`src/rtl/button_cmd_sched_pkg.sv`:
```
// ---------------------------------------------------------------------------
// button_cmd_sched_pkg
// Shared definitions for the button command front-end and its consumer
// (the Temporizer decodes the same command codes).
//   - CMD_* : 3-bit command codes carried on cmd_code
//   - BTN_* : bit positions of the buttons in the internal level vector
//   - sched_state_t : repeat FSM state encoding
//   - cmd_entry_t   : one buffered command {code, repeat flag}
// ---------------------------------------------------------------------------
package button_cmd_sched_pkg;

    localparam logic [2:0] CMD_NONE   = 3'd0;
    localparam logic [2:0] CMD_UP     = 3'd1;
    localparam logic [2:0] CMD_DOWN   = 3'd2;
    localparam logic [2:0] CMD_LEFT   = 3'd3;
    localparam logic [2:0] CMD_RIGHT  = 3'd4;
    localparam logic [2:0] CMD_ACTION = 3'd5;

    localparam int BTN_UP     = 0;
    localparam int BTN_DOWN   = 1;
    localparam int BTN_LEFT   = 2;
    localparam int BTN_RIGHT  = 3;
    localparam int BTN_ACTION = 4;
    localparam int BTN_N      = 5;

    typedef enum logic [1:0] {
        ST_IDLE   = 2'd0,
        ST_HOLD   = 2'd1,
        ST_REPEAT = 2'd2
    } sched_state_t;

    typedef struct packed {
        logic [2:0] code;
        logic       rpt;
    } cmd_entry_t;

    localparam int ENTRY_W = $bits(cmd_entry_t);

endpackage

```
`src/rtl/button_cmd_sched_cmd_fifo2.sv`:
```
// ---------------------------------------------------------------------------
// cmd_fifo2
// Two-entry synchronous FIFO holding command entries. Slot 0 is always the
// head; a pop shifts slot 1 forward. Push and pop in the same cycle are both
// honoured, so a full FIFO accepts a push when it is also being popped.
//   clk, rst      : clock, synchronous active-high reset
//   push_i        : write push_data_i (ignored when full and not popping)
//   push_data_i   : entry to write
//   pop_i         : remove the head (ignored when empty)
//   head_o        : head entry, all zeros when empty
//   full_o        : two entries held
//   empty_o       : no entries held
// ---------------------------------------------------------------------------
module cmd_fifo2
    import button_cmd_sched_pkg::*;
(
    input  logic               clk,
    input  logic               rst,
    input  logic               push_i,
    input  logic [ENTRY_W-1:0] push_data_i,
    input  logic               pop_i,
    output logic [ENTRY_W-1:0] head_o,
    output logic               full_o,
    output logic               empty_o
);

    logic [ENTRY_W-1:0] slot0_q;
    logic [ENTRY_W-1:0] slot1_q;
    logic [1:0]         count_q;
    logic               pop_ok;
    logic               push_ok;

    assign empty_o = (count_q == 2'd0);
    assign full_o  = (count_q == 2'd2);
    assign head_o  = empty_o ? '0 : slot0_q;

    assign pop_ok  = pop_i && !empty_o;
    assign push_ok = push_i && (!full_o || pop_ok);

    // NOTE: every flop is written with <= so all registers see pre-edge values.
    always_ff @(posedge clk) begin
        if (rst) begin
            // NOTE: the two slots are tiny, so they are reset along with the
            // count; this keeps the head deterministic in simulation.
            slot0_q <= '0;
            slot1_q <= '0;
            count_q <= 2'd0;
        end else begin
            case ({push_ok, pop_ok})
                2'b10: begin
                    if (count_q == 2'd0) slot0_q <= push_data_i;
                    else                 slot1_q <= push_data_i;
                    count_q <= count_q + 2'd1;
                end
                2'b01: begin
                    slot0_q <= slot1_q;
                    count_q <= count_q - 2'd1;
                end
                2'b11: begin
                    // Occupancy unchanged; the new entry lands behind the
                    // surviving one (or becomes the head if none survives).
                    if (count_q == 2'd1) begin
                        slot0_q <= push_data_i;
                    end else begin
                        slot0_q <= slot1_q;
                        slot1_q <= push_data_i;
                    end
                end
                default: ;
            endcase
        end
    end

endmodule

```
`src/rtl/button_cmd_sched.sv`:
```
// ---------------------------------------------------------------------------
// button_cmd_sched
// Front-end between the debouncer and the Temporizer. Turns five debounced
// button levels into single prioritised command events, auto-repeats
// up/down while held, and delivers commands over valid/ready through a
// two-entry buffer.
//   clk, rst      : clock, synchronous active-high reset
//   btn_*         : debounced button levels
//   cmd_valid     : head command present
//   cmd_code      : head command code (CMD_* in the package), 0 when empty
//   cmd_repeat    : head command is an auto-repeat
//   cmd_ready     : consumer takes the head this cycle
//   overflow      : sticky, a press was dropped because the buffer was full
//   overflow_clr  : clears overflow (a same-cycle drop wins)
// ---------------------------------------------------------------------------
module button_cmd_sched
    import button_cmd_sched_pkg::*;
#(
    parameter int HOLD_CYCLES   = 25000000,
    parameter int REPEAT_CYCLES = 5000000,
    parameter int CNT_W         = 25
) (
    input  logic       clk,
    input  logic       rst,
    input  logic       btn_up,
    input  logic       btn_down,
    input  logic       btn_left,
    input  logic       btn_right,
    input  logic       btn_action,
    output logic       cmd_valid,
    output logic [2:0] cmd_code,
    output logic       cmd_repeat,
    input  logic       cmd_ready,
    output logic       overflow,
    input  logic       overflow_clr
);

    localparam logic [CNT_W-1:0] HOLD_LAST   = CNT_W'(HOLD_CYCLES - 1);
    localparam logic [CNT_W-1:0] REPEAT_LAST = CNT_W'(REPEAT_CYCLES - 1);

    // Input stage: current and previous registered levels.
    logic [BTN_N-1:0] btn_q;
    logic [BTN_N-1:0] btn_prev_q;
    logic [BTN_N-1:0] rise;

    // Repeat FSM.
    sched_state_t     state_q;
    logic [CNT_W-1:0] cnt_q;
    logic [2:0]       owner_q;

    // Event and buffer signals.
    logic       press_evt;
    logic [2:0] press_code;
    logic       owner_level;
    logic       period_done;
    logic       repeat_evt;
    logic       fifo_push;
    logic       fifo_pop;
    logic       fifo_full;
    logic       fifo_empty;
    logic       drop_press;
    cmd_entry_t push_entry;
    cmd_entry_t head_entry;
    logic       overflow_q;

    always_ff @(posedge clk) begin
        if (rst) begin
            btn_q      <= '0;
            btn_prev_q <= '0;
        end else begin
            btn_q      <= {btn_action, btn_right, btn_left, btn_down, btn_up};
            btn_prev_q <= btn_q;
        end
    end

    assign rise = btn_q & ~btn_prev_q;

    // Priority encoder: action > up > down > left > right. Lower-priority
    // rises in the same cycle are discarded.
    // NOTE: every always_comb output gets a default first so no latch is inferred.
    always_comb begin
        press_code = CMD_NONE;
        if      (rise[BTN_ACTION]) press_code = CMD_ACTION;
        else if (rise[BTN_UP])     press_code = CMD_UP;
        else if (rise[BTN_DOWN])   press_code = CMD_DOWN;
        else if (rise[BTN_LEFT])   press_code = CMD_LEFT;
        else if (rise[BTN_RIGHT])  press_code = CMD_RIGHT;
    end

    assign press_evt = (press_code != CMD_NONE);

    // A repeat fires at the end of a hold/repeat period while the owner is
    // still held; a simultaneous press preempts it.
    always_comb begin
        owner_level = (owner_q == CMD_UP) ? btn_q[BTN_UP] : btn_q[BTN_DOWN];
        period_done = ((state_q == ST_HOLD)   && (cnt_q == HOLD_LAST)) ||
                      ((state_q == ST_REPEAT) && (cnt_q == REPEAT_LAST));
        repeat_evt  = (state_q != ST_IDLE) && owner_level && period_done && !press_evt;
    end

    always_ff @(posedge clk) begin
        if (rst) begin
            state_q <= ST_IDLE;
            cnt_q   <= '0;
            owner_q <= CMD_NONE;
        end else if (press_evt) begin
            cnt_q <= '0;
            if (press_code == CMD_UP || press_code == CMD_DOWN) begin
                state_q <= ST_HOLD;
                owner_q <= press_code;
            end else begin
                state_q <= ST_IDLE;
                owner_q <= CMD_NONE;
            end
        end else begin
            case (state_q)
                ST_HOLD, ST_REPEAT: begin
                    if (!owner_level) begin
                        state_q <= ST_IDLE;
                        cnt_q   <= '0;
                        owner_q <= CMD_NONE;
                    end else if (period_done) begin
                        state_q <= ST_REPEAT;
                        cnt_q   <= '0;
                    end else begin
                        cnt_q <= cnt_q + CNT_W'(1);
                    end
                end
                default: ;
            endcase
        end
    end

    // Presses may use a slot freed by a same-cycle pop; repeats only enter an
    // empty buffer so a slow consumer never builds a repeat backlog.
    assign fifo_pop   = cmd_valid && cmd_ready;
    assign drop_press = press_evt && fifo_full && !fifo_pop;
    assign fifo_push  = press_evt ? !drop_press : (repeat_evt && fifo_empty);

    always_comb begin
        push_entry.code = press_evt ? press_code : owner_q;
        push_entry.rpt  = !press_evt;
    end

    cmd_fifo2 u_fifo (
        .clk         (clk),
        .rst         (rst),
        .push_i      (fifo_push),
        .push_data_i (push_entry),
        .pop_i       (fifo_pop),
        .head_o      (head_entry),
        .full_o      (fifo_full),
        .empty_o     (fifo_empty)
    );

    always_ff @(posedge clk) begin
        if (rst)               overflow_q <= 1'b0;
        else if (drop_press)   overflow_q <= 1'b1;
        else if (overflow_clr) overflow_q <= 1'b0;
    end

    assign cmd_valid  = !fifo_empty;
    assign cmd_code   = head_entry.code;
    assign cmd_repeat = head_entry.rpt;
    assign overflow   = overflow_q;

endmodule
```
`config.mk`:
```
export PLATFORM = ihp-sg13g2
export DESIGN_NAME = button_cmd_sched
export DESIGN_NICKNAME = d
export VERILOG_FILES = /design/src/rtl/button_cmd_sched_pkg.sv /design/src/rtl/button_cmd_sched_cmd_fifo2.sv /design/src/rtl/button_cmd_sched.sv
export SDC_FILE = /design/constraint.sdc
export NUM_CORES = 1
export LEC_CHECK = 0
export ABC_AREA = 1
export BUFFER_PORTS_ARGS = -buffer_cell sg13g2_buf_2
export CAP_MARGIN = 20
export CORE_AREA = 20 20 116 119
export CTS_CLUSTER_SIZE = 8
export DETAILED_ROUTE_END_ITERATION = 7
export DIE_AREA = 0 0 136 139
export PLACE_DENSITY = 0.76
export SLEW_MARGIN = 20
export SYNTH_ARGS = -nofsm -noshare
export SYNTH_HDL_FRONTEND = slang
export SYNTH_SLANG_ARGS = --single-unit
```
`constraint.sdc`:
```
create_clock -name clk -period 1.6 [get_ports clk]
set_clock_uncertainty 0.2 [all_clocks]
set_input_delay 0.24 -clock clk [delete_from_list [all_inputs] [get_ports clk]]
set_output_delay 0.24 -clock clk [all_outputs]
set_load 0.05 [all_outputs]
```
==> impl_metrics.tcl, run 1 <==
set metrics [dict create \
    pin_count 15 \
    routabilityCongestion 0.483 \
    layout_worst_path_cycle_share_pct 102 \
    antenna-diode-count 0 \
    vias 2560 \
    grt_max_degree 9 \
    worst_hold_path_type "reg -> reg" \
    worst_path_max_delay_cell "sg13g2_dfrbpq_2" \
    floorplan.tapcells 0 \
    first_global_vias 2401 \
    crit_path_start_kind "register" \
    finalHoldViolCount 0 \
    pins_over_their_fanout_limit 0 \
    syn_avg_cell_area_um2 14.1 \
    synth.distinct_cells 26 \
    postLayoutSetupSlackWorst_ns -0.0370 \
    peakVddDrop_v 0.00501 \
    fin_total_pwr_w 0.00294 \
    netSwitchingFraction_pct 23.1 \
    groute.usage.overall_pct 5.98 \
    power.switching_w 0.000678 \
    whs_ns 0.0789 \
    slew_violations 0 \
    violated_checks "setup timing" \
    clk_latency_ns 0.23 \
    power.leakage_nw 202 \
    synth_warnings 1 \
    maxCapViolations 0 \
    postRouteAntennaNets 0 \
    seq_power_share_pct 63.4 \
    post-route-min-period_ns 1.64 \
    clk_path_buf_depth 2 \
    max-slew-margin-rel_pct 91.4 \
    cts.clk_slew.worst_paths_ns 0.05 \
    globalRoute.totalOverflow 0 \
    tritoncts_clock_tree "done" \
    postSynthRegisterBits 50 \
    clkSinkCount 50 \
    mostFrequentLayoutCells "50 x sg13g2_nor2_1, 50 x sg13g2_tiehi, 49 x sg13g2_buf_1" \
    synth_largest_area_cell "sg13g2_dfrbpq_1" \
    cp.required_ns 1.52 \
    maxClockFrequency_ghz 0.611 \
    number_of_buffers_added_by_the_clock_tree_synthesis_step 9 \
    first_pass_grt_wire_length_um 12900 \
    portBuffers 14 \
    yosysTopAreaCellShare_pct 50.4 \
    synth.area.top_cells "sg13g2_dfrbpq_1 50%, sg13g2_nor2_1 9.0%, sg13g2_nand2_1 7.0%, sg13g2_nor3_1 4.7%, sg13g2_inv_1 4.6%" \
    synth.yosys.seq_area_share_pct 50.4 \
    grt_antenna_before_repair 0 \
    path_delay_family "simple AND/OR/NAND/NOR gates" \
    worst_slew_pin_slew_ns 0.215 \
    rsz_0062_raised_after_global_routing "true" \
    crit_path_cell_trace "nand2_2, nor3_2, nand3_1, nor3_2, nand3_1, nor3_2, nand3_1, nand2_1, a21oi_1" \
    dp_slack_ns 0.00200 \
    fraction_of_layout_cells_with_a_size_suffix_above_1_pct 22.1 \
    final_core_util_pct 69.1 \
    cts_root_buffer "sg13g2_buf_4" \
    proportion_of_power_drawn_by_the_clock_network_pct 16.7 \
    drtPass1Iterations 5 \
    tns_ns -0.0551 \
    internal_power_w 0.00226 \
    power-per-cell-area_nw_per_um2 471 \
    num-nets-final 490 \
    coreArea_um2 9030 \
    die-area_um2 18900 \
    finalWirelength_um 8600 \
    area_delta_synth_final_pct 28.2 \
    netlist_area_um2 4860 \
    critPathArrivalTime_ns 1.55 \
    critical_path.max_fanout 5 \
    ctsHtreeMaxLevel 3 \
    setup_viol_count_final 2 \
    path_class "reg -> reg" \
    rows 25 \
    vias_per_cell 5.28 \
    syn-instance-count 345 \
    max_stage_delay_ns 0.22 \
    start_util_pct 53.9 \
    critical_path_buf_inv_count 0 \
    endpoint_kind_of_the_worst_setup_timing_path "register" \
    detail_route.drc_violations 0 \
    place_hpwl_um 6060 \
    detail_route.iter0.violations 170 \
    run_status "finished, violations left" \
    route.detailed.wl_per_inst_um 17.7 \
    die_h_um 139 \
    share_comb_of_total_power_pct 19.9 \
    dieWidth_um 136 \
]
-- power by group through the flow --
stage	Sequential (W)	Combinational (W)	Clock, W
after floorplan	0.00187	0.000368	0
after global placement	0.00188	0.000491	0
after detailed placement	0.00188	0.000503	0
after CTS	0.00185	0.000525	0.000511
after global routing	0.00187	0.000636	0.000552
final	0.00186	0.000585	0.000490
-- flip-flops by register name (all words and copies together) (netlist names) --
| register | cells |
|---|---|
| btn_prev_q | 5 |
| btn_q | 5 |
| cnt_q | 25 |
| overflow | 1 |
| owner_q | 2 |
| state_q | 2 |
| u_fifo.count_q | 2 |
| u_fifo.slot0_q | 4 |
| u_fifo.slot1_q | 4 |
-- cell families (layout without fill, tap and decap cells) --
family | count (synthesis) | in the layout | share of synthesized area, %
AND/OR/NAND/NOR | 196 | 196 | 33.9
buffers and inverters | 51 | 142 | 6.31
flip-flops | 50 | 50 | 50.4
AO/OA/AOI/OAI | 43 | 43 | 8.10
XOR/XNOR | 4 | 4 | 1.19
other | 1 | 50 | 0.149
-- cells in the mapped netlist (all sizes together) --
cell and count:
a21oi 23, a22oi 2, and2 2, and3 2, buf 4, dfrbpq 50
inv 47, nand2 55, nand2b 5, nand3 15, nand3b 2, nand4 4
nor2 61, nor2b 21, nor3 27, nor4 2, o21ai 18, tiehi 1
xnor2 4
-- repair_timing --
action | 4_1_cts | 5_1_grt
resized for setup | 0 | 60
hold buffers | 7 | 0
endpoints found under the hold margin | 6 | 0
setup buffers | 5 | 32
setup endpoints to repair | 2 | 31
pin swaps | 1 | 23
-- through the flow --
step | instance area (um2) | instances
5_1_grt | 6240 | 485
3_3_place_gp | 5500 | 427
2_1_floorplan | 5220 | 394
4_1_cts | 5820 | 454
6_report | 6240 | 485
3_5_place_dp | 5500 | 427
-- layer usage --
| metal | share of wire [%] | vias up | global-route usage, % | wire length, um |
|---|---|---|---|---|
| Metal5 | 0 | - | 0 | 0 |
| Metal4 | 7.4 | 0 | 0 | 638 |
| Metal3 | 36 | 102 | 8.63 | 3090 |
| Metal2 | 57 | 1089 | 16.1 | 4880 |
| Metal1 | - | 1369 | - | - |
-- cell type report --
type,count,area [um2]
sequential,50,2480
inverter,47,290
timing repair buffer,80,724
fill,450,2790
tie,50,363
clock inverter,6,32.7
clock buffer,9,131
multi-input combinational,243,2220
-- worst paths after layout --
| kind | slack, ns | depth (start not counted) | start | end |
|---|---|---|---|---|
| max reg2reg | -0.04 | 9 | cnt_q[9] | cnt_q[24] |
| min | 0.08 | 2 | btn_q[3] | btn_prev_q[3] |
| max | -0.04 | 9 | cnt_q[9] | cnt_q[24] |
| min reg2reg | 0.08 | 2 | btn_q[3] | btn_prev_q[3] |
-- worst min-delay path, stage by stage, from the launching register on --
cell,delay (ns)
sg13g2_dfrbpq_1,0.18
sg13g2_inv_1,0.04
sg13g2_nor2_1,0.03
(Power assumes the default switching activity.)
==> run 2, diff against run 1 <==
--- a/config.mk
+++ b/config.mk
@@ -8,11 +8,11 @@
 export ABC_AREA = 1
 export BUFFER_PORTS_ARGS = -buffer_cell sg13g2_buf_2
 export CAP_MARGIN = 20
-export CORE_AREA = 20 20 116 119
+export CORE_AREA = 20 20 149 152
 export CTS_CLUSTER_SIZE = 8
 export DETAILED_ROUTE_END_ITERATION = 7
-export DIE_AREA = 0 0 136 139
-export PLACE_DENSITY = 0.76
+export DIE_AREA = 0 0 169 172
+export PLACE_DENSITY = 0.47
 export SLEW_MARGIN = 20
 export SYNTH_ARGS = -nofsm -noshare
 export SYNTH_HDL_FRONTEND = slang
==> impl_metrics.tcl, run 2 (synthesized netlist as in run 1, its figures left out) <==
set metrics [dict create \
    rr_worst_depth 10 \
    groute.usage.overall_pct 4.17 \
    rsz_0062_raised_after_global_routing "true" \
    cts.clk_slew.worst_paths_ns 0.06 \
    first_pass_grt_wire_length_um 13700 \
    hold_path.startpoint "rst" \
    critical_path.max_fanout 3 \
    maxClockFrequency_ghz 0.631 \
    worst_slew_pin_slew_ns 0.227 \
    routabilityCongestion 0.474 \
    route.detailed.wl_per_inst_um 17.7 \
    grt_max_degree 9 \
    tritoncts_clock_tree "done" \
    final_core_util_pct 37.3 \
    vias 2399 \
    setup_viol_count_final 0 \
    die-area_um2 29100 \
    detail_route.drc_violations 0 \
    detail_route.iter0.violations 64 \
    rows 34 \
    die_h_um 172 \
    grtUsagemetal4_pct 0.0807 \
    worst_r2r_endpoint "cnt_q[24]" \
    tns_ns 0 \
    dp_slack_ns 0.000992 \
    layout_worst_path_cycle_share_pct 99.1 \
    hold_end "cnt_q[13]" \
    worst_hold_path_type "in -> reg" \
    cts_root_buffer "sg13g2_buf_4" \
    finalWirelength_um 8450 \
    postRouteAntennaNets 0 \
    use_metal2_pct 10.3 \
    detail_route.wirelength.metal2_um 4770 \
    antenna-diode-count 0 \
    run_status "finished, final reports clean" \
    regMostFlops "cnt_q" \
    rrSetupSlack_ns 0.01 \
    endpoint_kind_of_the_worst_setup_timing_path "register" \
    metal4RoutedLength_um 68 \
    portBuffers 14 \
    power.leakage_nw 662 \
    postLayoutSetupSlackWorst_ns 0.0146 \
    commonest_non_fill_non_tap_cell_in_the_layout "sg13g2_nor2_1" \
    clk_latency_ns 0.24 \
    power-per-cell-area_nw_per_um2 476 \
    critPathArrivalTime_ns 1.50 \
    use_metal3_pct 6.72 \
    vias_per_cell 5.03 \
    mostFrequentLayoutCells "52 x sg13g2_nor2_1, 50 x sg13g2_tiehi, 44 x sg13g2_buf_1" \
    min_delay_path_depth 4 \
    ctsHtreeMaxLevel 3 \
    fin_total_pwr_w 0.00293 \
    pin_count 15 \
    max-slew-margin-rel_pct 90.9 \
    drtPass1Iterations 4 \
    clkSinkCount 50 \
    area_delta_synth_final_pct 26.7 \
    fraction_of_layout_cells_with_a_size_suffix_above_1_pct 20.1 \
    final_cell_area_um2 6160 \
    post_dp_cell_area_um2 5580 \
    finalHoldViolCount 0 \
    crit_path_start_kind "register" \
    floorplan.tapcells 0 \
    layout_top_registers "cnt_q: 25 flops, btn_prev_q: 5 flops, btn_q: 5 flops" \
    busiest_layer "Metal2" \
    wl_metal3_um 3610 \
    reg2reg_from "cnt_q[6]" \
    cp.required_ns 1.52 \
    globalRoute.totalOverflow 0 \
    number_of_flip_flops_under_the_largest_register_name 25 \
    slew_violations 0 \
    grt_antenna_before_repair 0 \
    post-route-min-period_ns 1.59 \
    dieWidth_um 169 \
    path_class "reg -> reg" \
    peakVddDrop_v 0.00368 \
    pins_over_their_fanout_limit 0 \
    first_global_vias 2396 \
    number_of_buffers_added_by_the_clock_tree_synthesis_step 9 \
    coreArea_um2 16500 \
    worstSetupStartpoint "cnt_q[6]" \
    start_util_pct 29.4 \
    clk_path_buf_depth 2 \
    maxCapViolations 0 \
    num-nets-final 482 \
    place_hpwl_um 6280 \
]
==> run 2: cell count changes in the layout (fill, tap and decap cells not counted), sizes merged <==
cell	previous run	this run
buf	82	75
dlygate4sd3	7	6
==> run 2: how the worst max path moves through the flow <==
stage	endpoint	slack [ns]	depth (start not counted)
3_3_place_gp	cnt_q[4]	0.003	12
3_5_place_dp	cnt_q[1]	0.001	12
5_1_grt	u_fifo.slot1_q[1]	-0.08	11
6_report	cnt_q[24]	0.01	10
4_1_cts	cnt_q[21]	0.004	9
2_1_floorplan	u_fifo.slot0_q[3]	0.03	12
==> run 2: metrics by stage <==
| step | cells | hold slack [ns] |
|---|---|---|
| floorplan | 394 | 0.0489 |
| global placement | 437 | 0.0587 |
| detailed placement | 437 | 0.0590 |
| CTS | 458 | 0.0440 |
| global route | 477 | 0.0439 |
| finish | 477 | 0.0662 |
==> run 2: critical path, stage by stage, from the launching register on <==
cell	delay, ns
sg13g2_dfrbpq_2	0.20
sg13g2_buf_1	0.08
sg13g2_nand2_1	0.07
sg13g2_inv_1	0.04
sg13g2_nand3_1	0.13
sg13g2_nor3_2	0.16
sg13g2_nand3_1	0.18
sg13g2_nor3_2	0.16
sg13g2_nand3_1	0.13
sg13g2_nand2_1	0.06
sg13g2_a21oi_2	0.05
==> run 2: cell type report <==
cell class / count / area [um2]
fill: 1100 / 10400
sequential: 50 / 2470
multi-input combinational: 243 / 2210
timing repair buffer: 72 / 653
tie: 50 / 363
inverter: 47 / 298
clock buffer: 9 / 131
clock inverter: 6 / 32.7
==> run 2: routing by layer <==
| layer | vias to the layer above | share of wire (%) |
|---|---|---|
| Metal1 | 1361 | - |
| Metal2 | 1017 | 57 |
| Metal3 | 21 | 43 |
| Metal4 | 0 | 0.80 |
| Metal5 | - | 0 |
==> run 2: timing repair <==
action	in CTS	in global routing
gates resized for setup	1	52
gates cloned	0	0
endpoints found under the hold margin	6	0
setup buffers	0	19
pin swaps	0	22
endpoints found under the setup margin	4	31
hold buffers	6	0
==> run 2: power by group <==
part | switching [W] | internal (W) | total (W)
clock | 0.000301 | 0.000219 | 0.000521
sequential | 0.0000410 | 0.00182 | 0.00186
combinational | 0.000338 | 0.000215 | 0.000553
total | 0.000679 | 0.00225 | 0.00293
==> run 3, diff against run 2 <==
--- a/config.mk
+++ b/config.mk
@@ -8,12 +8,13 @@
 export ABC_AREA = 1
 export BUFFER_PORTS_ARGS = -buffer_cell sg13g2_buf_2
 export CAP_MARGIN = 20
-export CORE_AREA = 20 20 149 152
+export CORE_AREA = 20 20 148 151
 export CTS_CLUSTER_SIZE = 8
 export DETAILED_ROUTE_END_ITERATION = 7
-export DIE_AREA = 0 0 169 172
+export DIE_AREA = 0 0 168 171
 export PLACE_DENSITY = 0.47
 export SLEW_MARGIN = 20
 export SYNTH_ARGS = -nofsm -noshare
 export SYNTH_HDL_FRONTEND = slang
+export SYNTH_HIERARCHICAL = 1
 export SYNTH_SLANG_ARGS = --single-unit
==> impl_metrics.tcl, run 3 <==
set metrics [dict create \
    run_status "finished, violations left" \
    violated_checks "setup timing" \
    yosysTopAreaCellShare_pct 51.1 \
    post_synth_and_or_nand_nor_area_fraction_pct 33.0 \
    clk_latency_ns 0.24 \
    multiplexer_share_of_the_synthesized_area_pct 0 \
    tritoncts_clock_tree "done" \
    power.leakage_nw 607 \
    vias_per_cell 4.76 \
    combinational_family_with_the_most_area_after_synthesis "simple AND/OR/NAND/NOR gates" \
    critical_path_buf_inv_count 1 \
    peakVddDrop_v 0.00553 \
    maxCapViolations 0 \
    syn_avg_cell_area_um2 14.6 \
    worst_hold_path_type "reg -> reg" \
    die_h_um 171 \
    post-route-min-period_ns 1.72 \
    number_of_flip_flops_under_the_largest_register_name 25 \
    globalRoute.totalOverflow 0 \
    critPathArrivalTime_ns 1.64 \
    synth.yosys.seq_area_share_pct 51.1 \
    syn-instance-count 329 \
    rows 33 \
    commonest_non_fill_non_tap_cell_in_the_layout "sg13g2_buf_1" \
    cp.required_ns 1.52 \
    worst_slew_pin_slew_ns 0.206 \
    path_class "reg -> reg" \
    start_util_pct 30.1 \
    dieWidth_um 168 \
    synth.distinct_cells 31 \
    drtPass1Iterations 4 \
    crit_path_cell_trace "nand2_2, nor3_2, nand4_1, nand2_1, nand2_1, nand2b_1, o21ai_1, nor2b_2, nand2_2, buf_2, nor2_2, nor3_2" \
    synth_warnings 4 \
    finalHoldViolCount 0 \
    coreArea_um2 15900 \
    maxClockFrequency_ghz 0.582 \
    ctsHtreeMaxLevel 3 \
    clkSinkCount 50 \
    setup_viol_count_final 11 \
    area_share_of_xor_xnor_cells_in_the_synthesized_design_pct 0.606 \
    fin_total_pwr_w 0.00322 \
    path_delay_family "simple AND/OR/NAND/NOR gates" \
    first_global_vias 2559 \
    pin_count 15 \
    finalWirelength_um 8640 \
    groute.usage.overall_pct 4.37 \
    first_pass_grt_wire_length_um 14300 \
    floorplan.tapcells 0 \
    place_hpwl_um 6430 \
    most_instantiated_flip_flop_cell_in_the_synthesis_netlist "sg13g2_dfrbpq_1" \
    routabilityCongestion 0.469 \
    postRouteAntennaNets 0 \
    grt_antenna_before_repair 0 \
    clk_path_buf_depth 2 \
    rsz_0062_raised_after_global_routing "true" \
    final_cell_area_um2 6500 \
    mostFrequentLayoutCells "91 x sg13g2_buf_1, 50 x sg13g2_tiehi, 46 x sg13g2_dfrbpq_1" \
    max-slew-margin-rel_pct 91.8 \
    die-area_um2 28700 \
    netlist_area_um2 4790 \
    cts.clk_slew.worst_paths_ns 0.05 \
    route.detailed.wl_per_inst_um 16.8 \
    power-per-cell-area_nw_per_um2 495 \
    regMostFlops "cnt_q" \
    synth.area.top_cells "sg13g2_dfrbpq_1 51%, sg13g2_nand2_1 6.8%, sg13g2_nor2_1 6.1%, sg13g2_inv_1 4.5%, sg13g2_a21oi_1 4.4%" \
    pins_over_their_fanout_limit 0 \
    crit_path_start_kind "register" \
    portBuffers 14 \
    post_dp_cell_area_um2 5790 \
    detail_route.iter0.violations 68 \
    postLayoutSetupSlackWorst_ns -0.117 \
    cts_root_buffer "sg13g2_buf_4" \
    layout_top_registers "cnt_q: 25 flops, btn_prev_q: 5 flops, btn_q: 5 flops" \
    antenna-diode-count 0 \
    postSynthRegisterBits 50 \
    synth.top_cells.by_count "50 x sg13g2_dfrbpq_1, 45 x sg13g2_nand2_1, 40 x sg13g2_inv_1, 40 x sg13g2_nor2_1" \
    endpoint_kind_of_the_worst_setup_timing_path "register" \
    num-nets-final 518 \
    area_delta_synth_final_pct 35.7 \
    vias 2443 \
    yosysMostFrequentCell "sg13g2_dfrbpq_1" \
    number_of_buffers_added_by_the_clock_tree_synthesis_step 9 \
    layout_worst_path_cycle_share_pct 107 \
    post_synthesis_compound_gate_area_fraction_pct 8.90 \
    slew_violations 0 \
    fraction_of_layout_cells_with_a_size_suffix_above_1_pct 19.9 \
    critical_path.max_fanout 4 \
    layout.filler_cells 1045 \
    max_stage_delay_ns 0.21 \
    worst_path_max_delay_cell "sg13g2_dfrbpq_1" \
    detail_route.drc_violations 0 \
    synth_largest_area_cell "sg13g2_dfrbpq_1" \
    grt_max_degree 9 \
]
## run 3: cell count changes in the layout (fill, tap and decap cells not counted), sizes merged, moves of 2 or more
cell	change
inv	-4
nand2b	+6
nand3	-4
xnor2	-3
buf	+53
nand2	-2
nor2	-18
nor2b	+5
a221oi	+2
## run 3: tightest hold or removal path, stage by stage, from the launching register on
cell             delay, ns
sg13g2_dfrbpq_1       0.17
sg13g2_inv_1          0.04
sg13g2_nor2_1         0.03
## run 3: routing by layer
layer	wire (um)	part of all wire, %	track usage (%)	vias to the layer above
Metal5	0	0	0	-
Metal4	63	0.73	0	0
Metal3	3790	44	7.23	20
Metal2	4790	55	10.7	1012
Metal1	-	-	-	1411
## run 3: what timing repair did
action,CTS,global route
setup buffers,28,8
hold buffers,7,0
pin swaps,16,20
endpoints found under the setup margin,21,34
resized for setup,34,19
endpoints found under the hold margin,8,0
## run 3: final timing paths
path              cells after the start           endpoint  slack, ns       from
hold / removal                        2      btn_prev_q[4]       0.07   btn_q[4]
setup reg to reg                     12  u_fifo/slot1_q[0]      -0.12  cnt_q[12]
setup / recovery                     12  u_fifo/slot1_q[0]      -0.12  cnt_q[12]
hold reg to reg                       2      btn_prev_q[4]       0.07   btn_q[4]
## run 3: report_power, final
part	switching (W)	internal, W
sequential	0.0000562	0.00185
clock	0.000293	0.000219
combinational	0.000466	0.000326
## run 3: cell type report
| cell class | count | area [um2] | area share [%] |
|---|---|---|---|
| Timing Repair Buffer | 126 | 1070 | 16.4 |
| Sequential cell | 50 | 2460 | 37.8 |
| Inverter | 43 | 263 | 4.05 |
| Tie cell | 50 | 363 | 5.58 |
| Multi-Input combinational cell | 229 | 2180 | 33.6 |
| Clock inverter | 6 | 32.7 | 0.503 |
| Clock buffer | 9 | 131 | 2.01 |
## run 3: through the flow
step	instances	hold slack, ns	utilization [%]	TNS (ns)	setup slack (ns)
6_report	513	0.0749	40.8	-0.995	-0.117
5_1_grt	513	0.0762	40.8	-3.69	-0.265
4_1_cts	509	0.0788	40.2	-0.622	-0.101
3_5_place_dp	461	0.0682	36.3	-1.42	-0.125
3_3_place_gp	461	0.0595	36.3	-1.44	-0.154
2_1_floorplan	377	0.0489	-	0	0.00606
## run 3: logic make-up after synthesis
family	count (synthesis)
AO/OA/AOI/OAI	45
XOR/XNOR	2
buffers and inverters	48
flip-flops	50
other	2
AND/OR/NAND/NOR	182
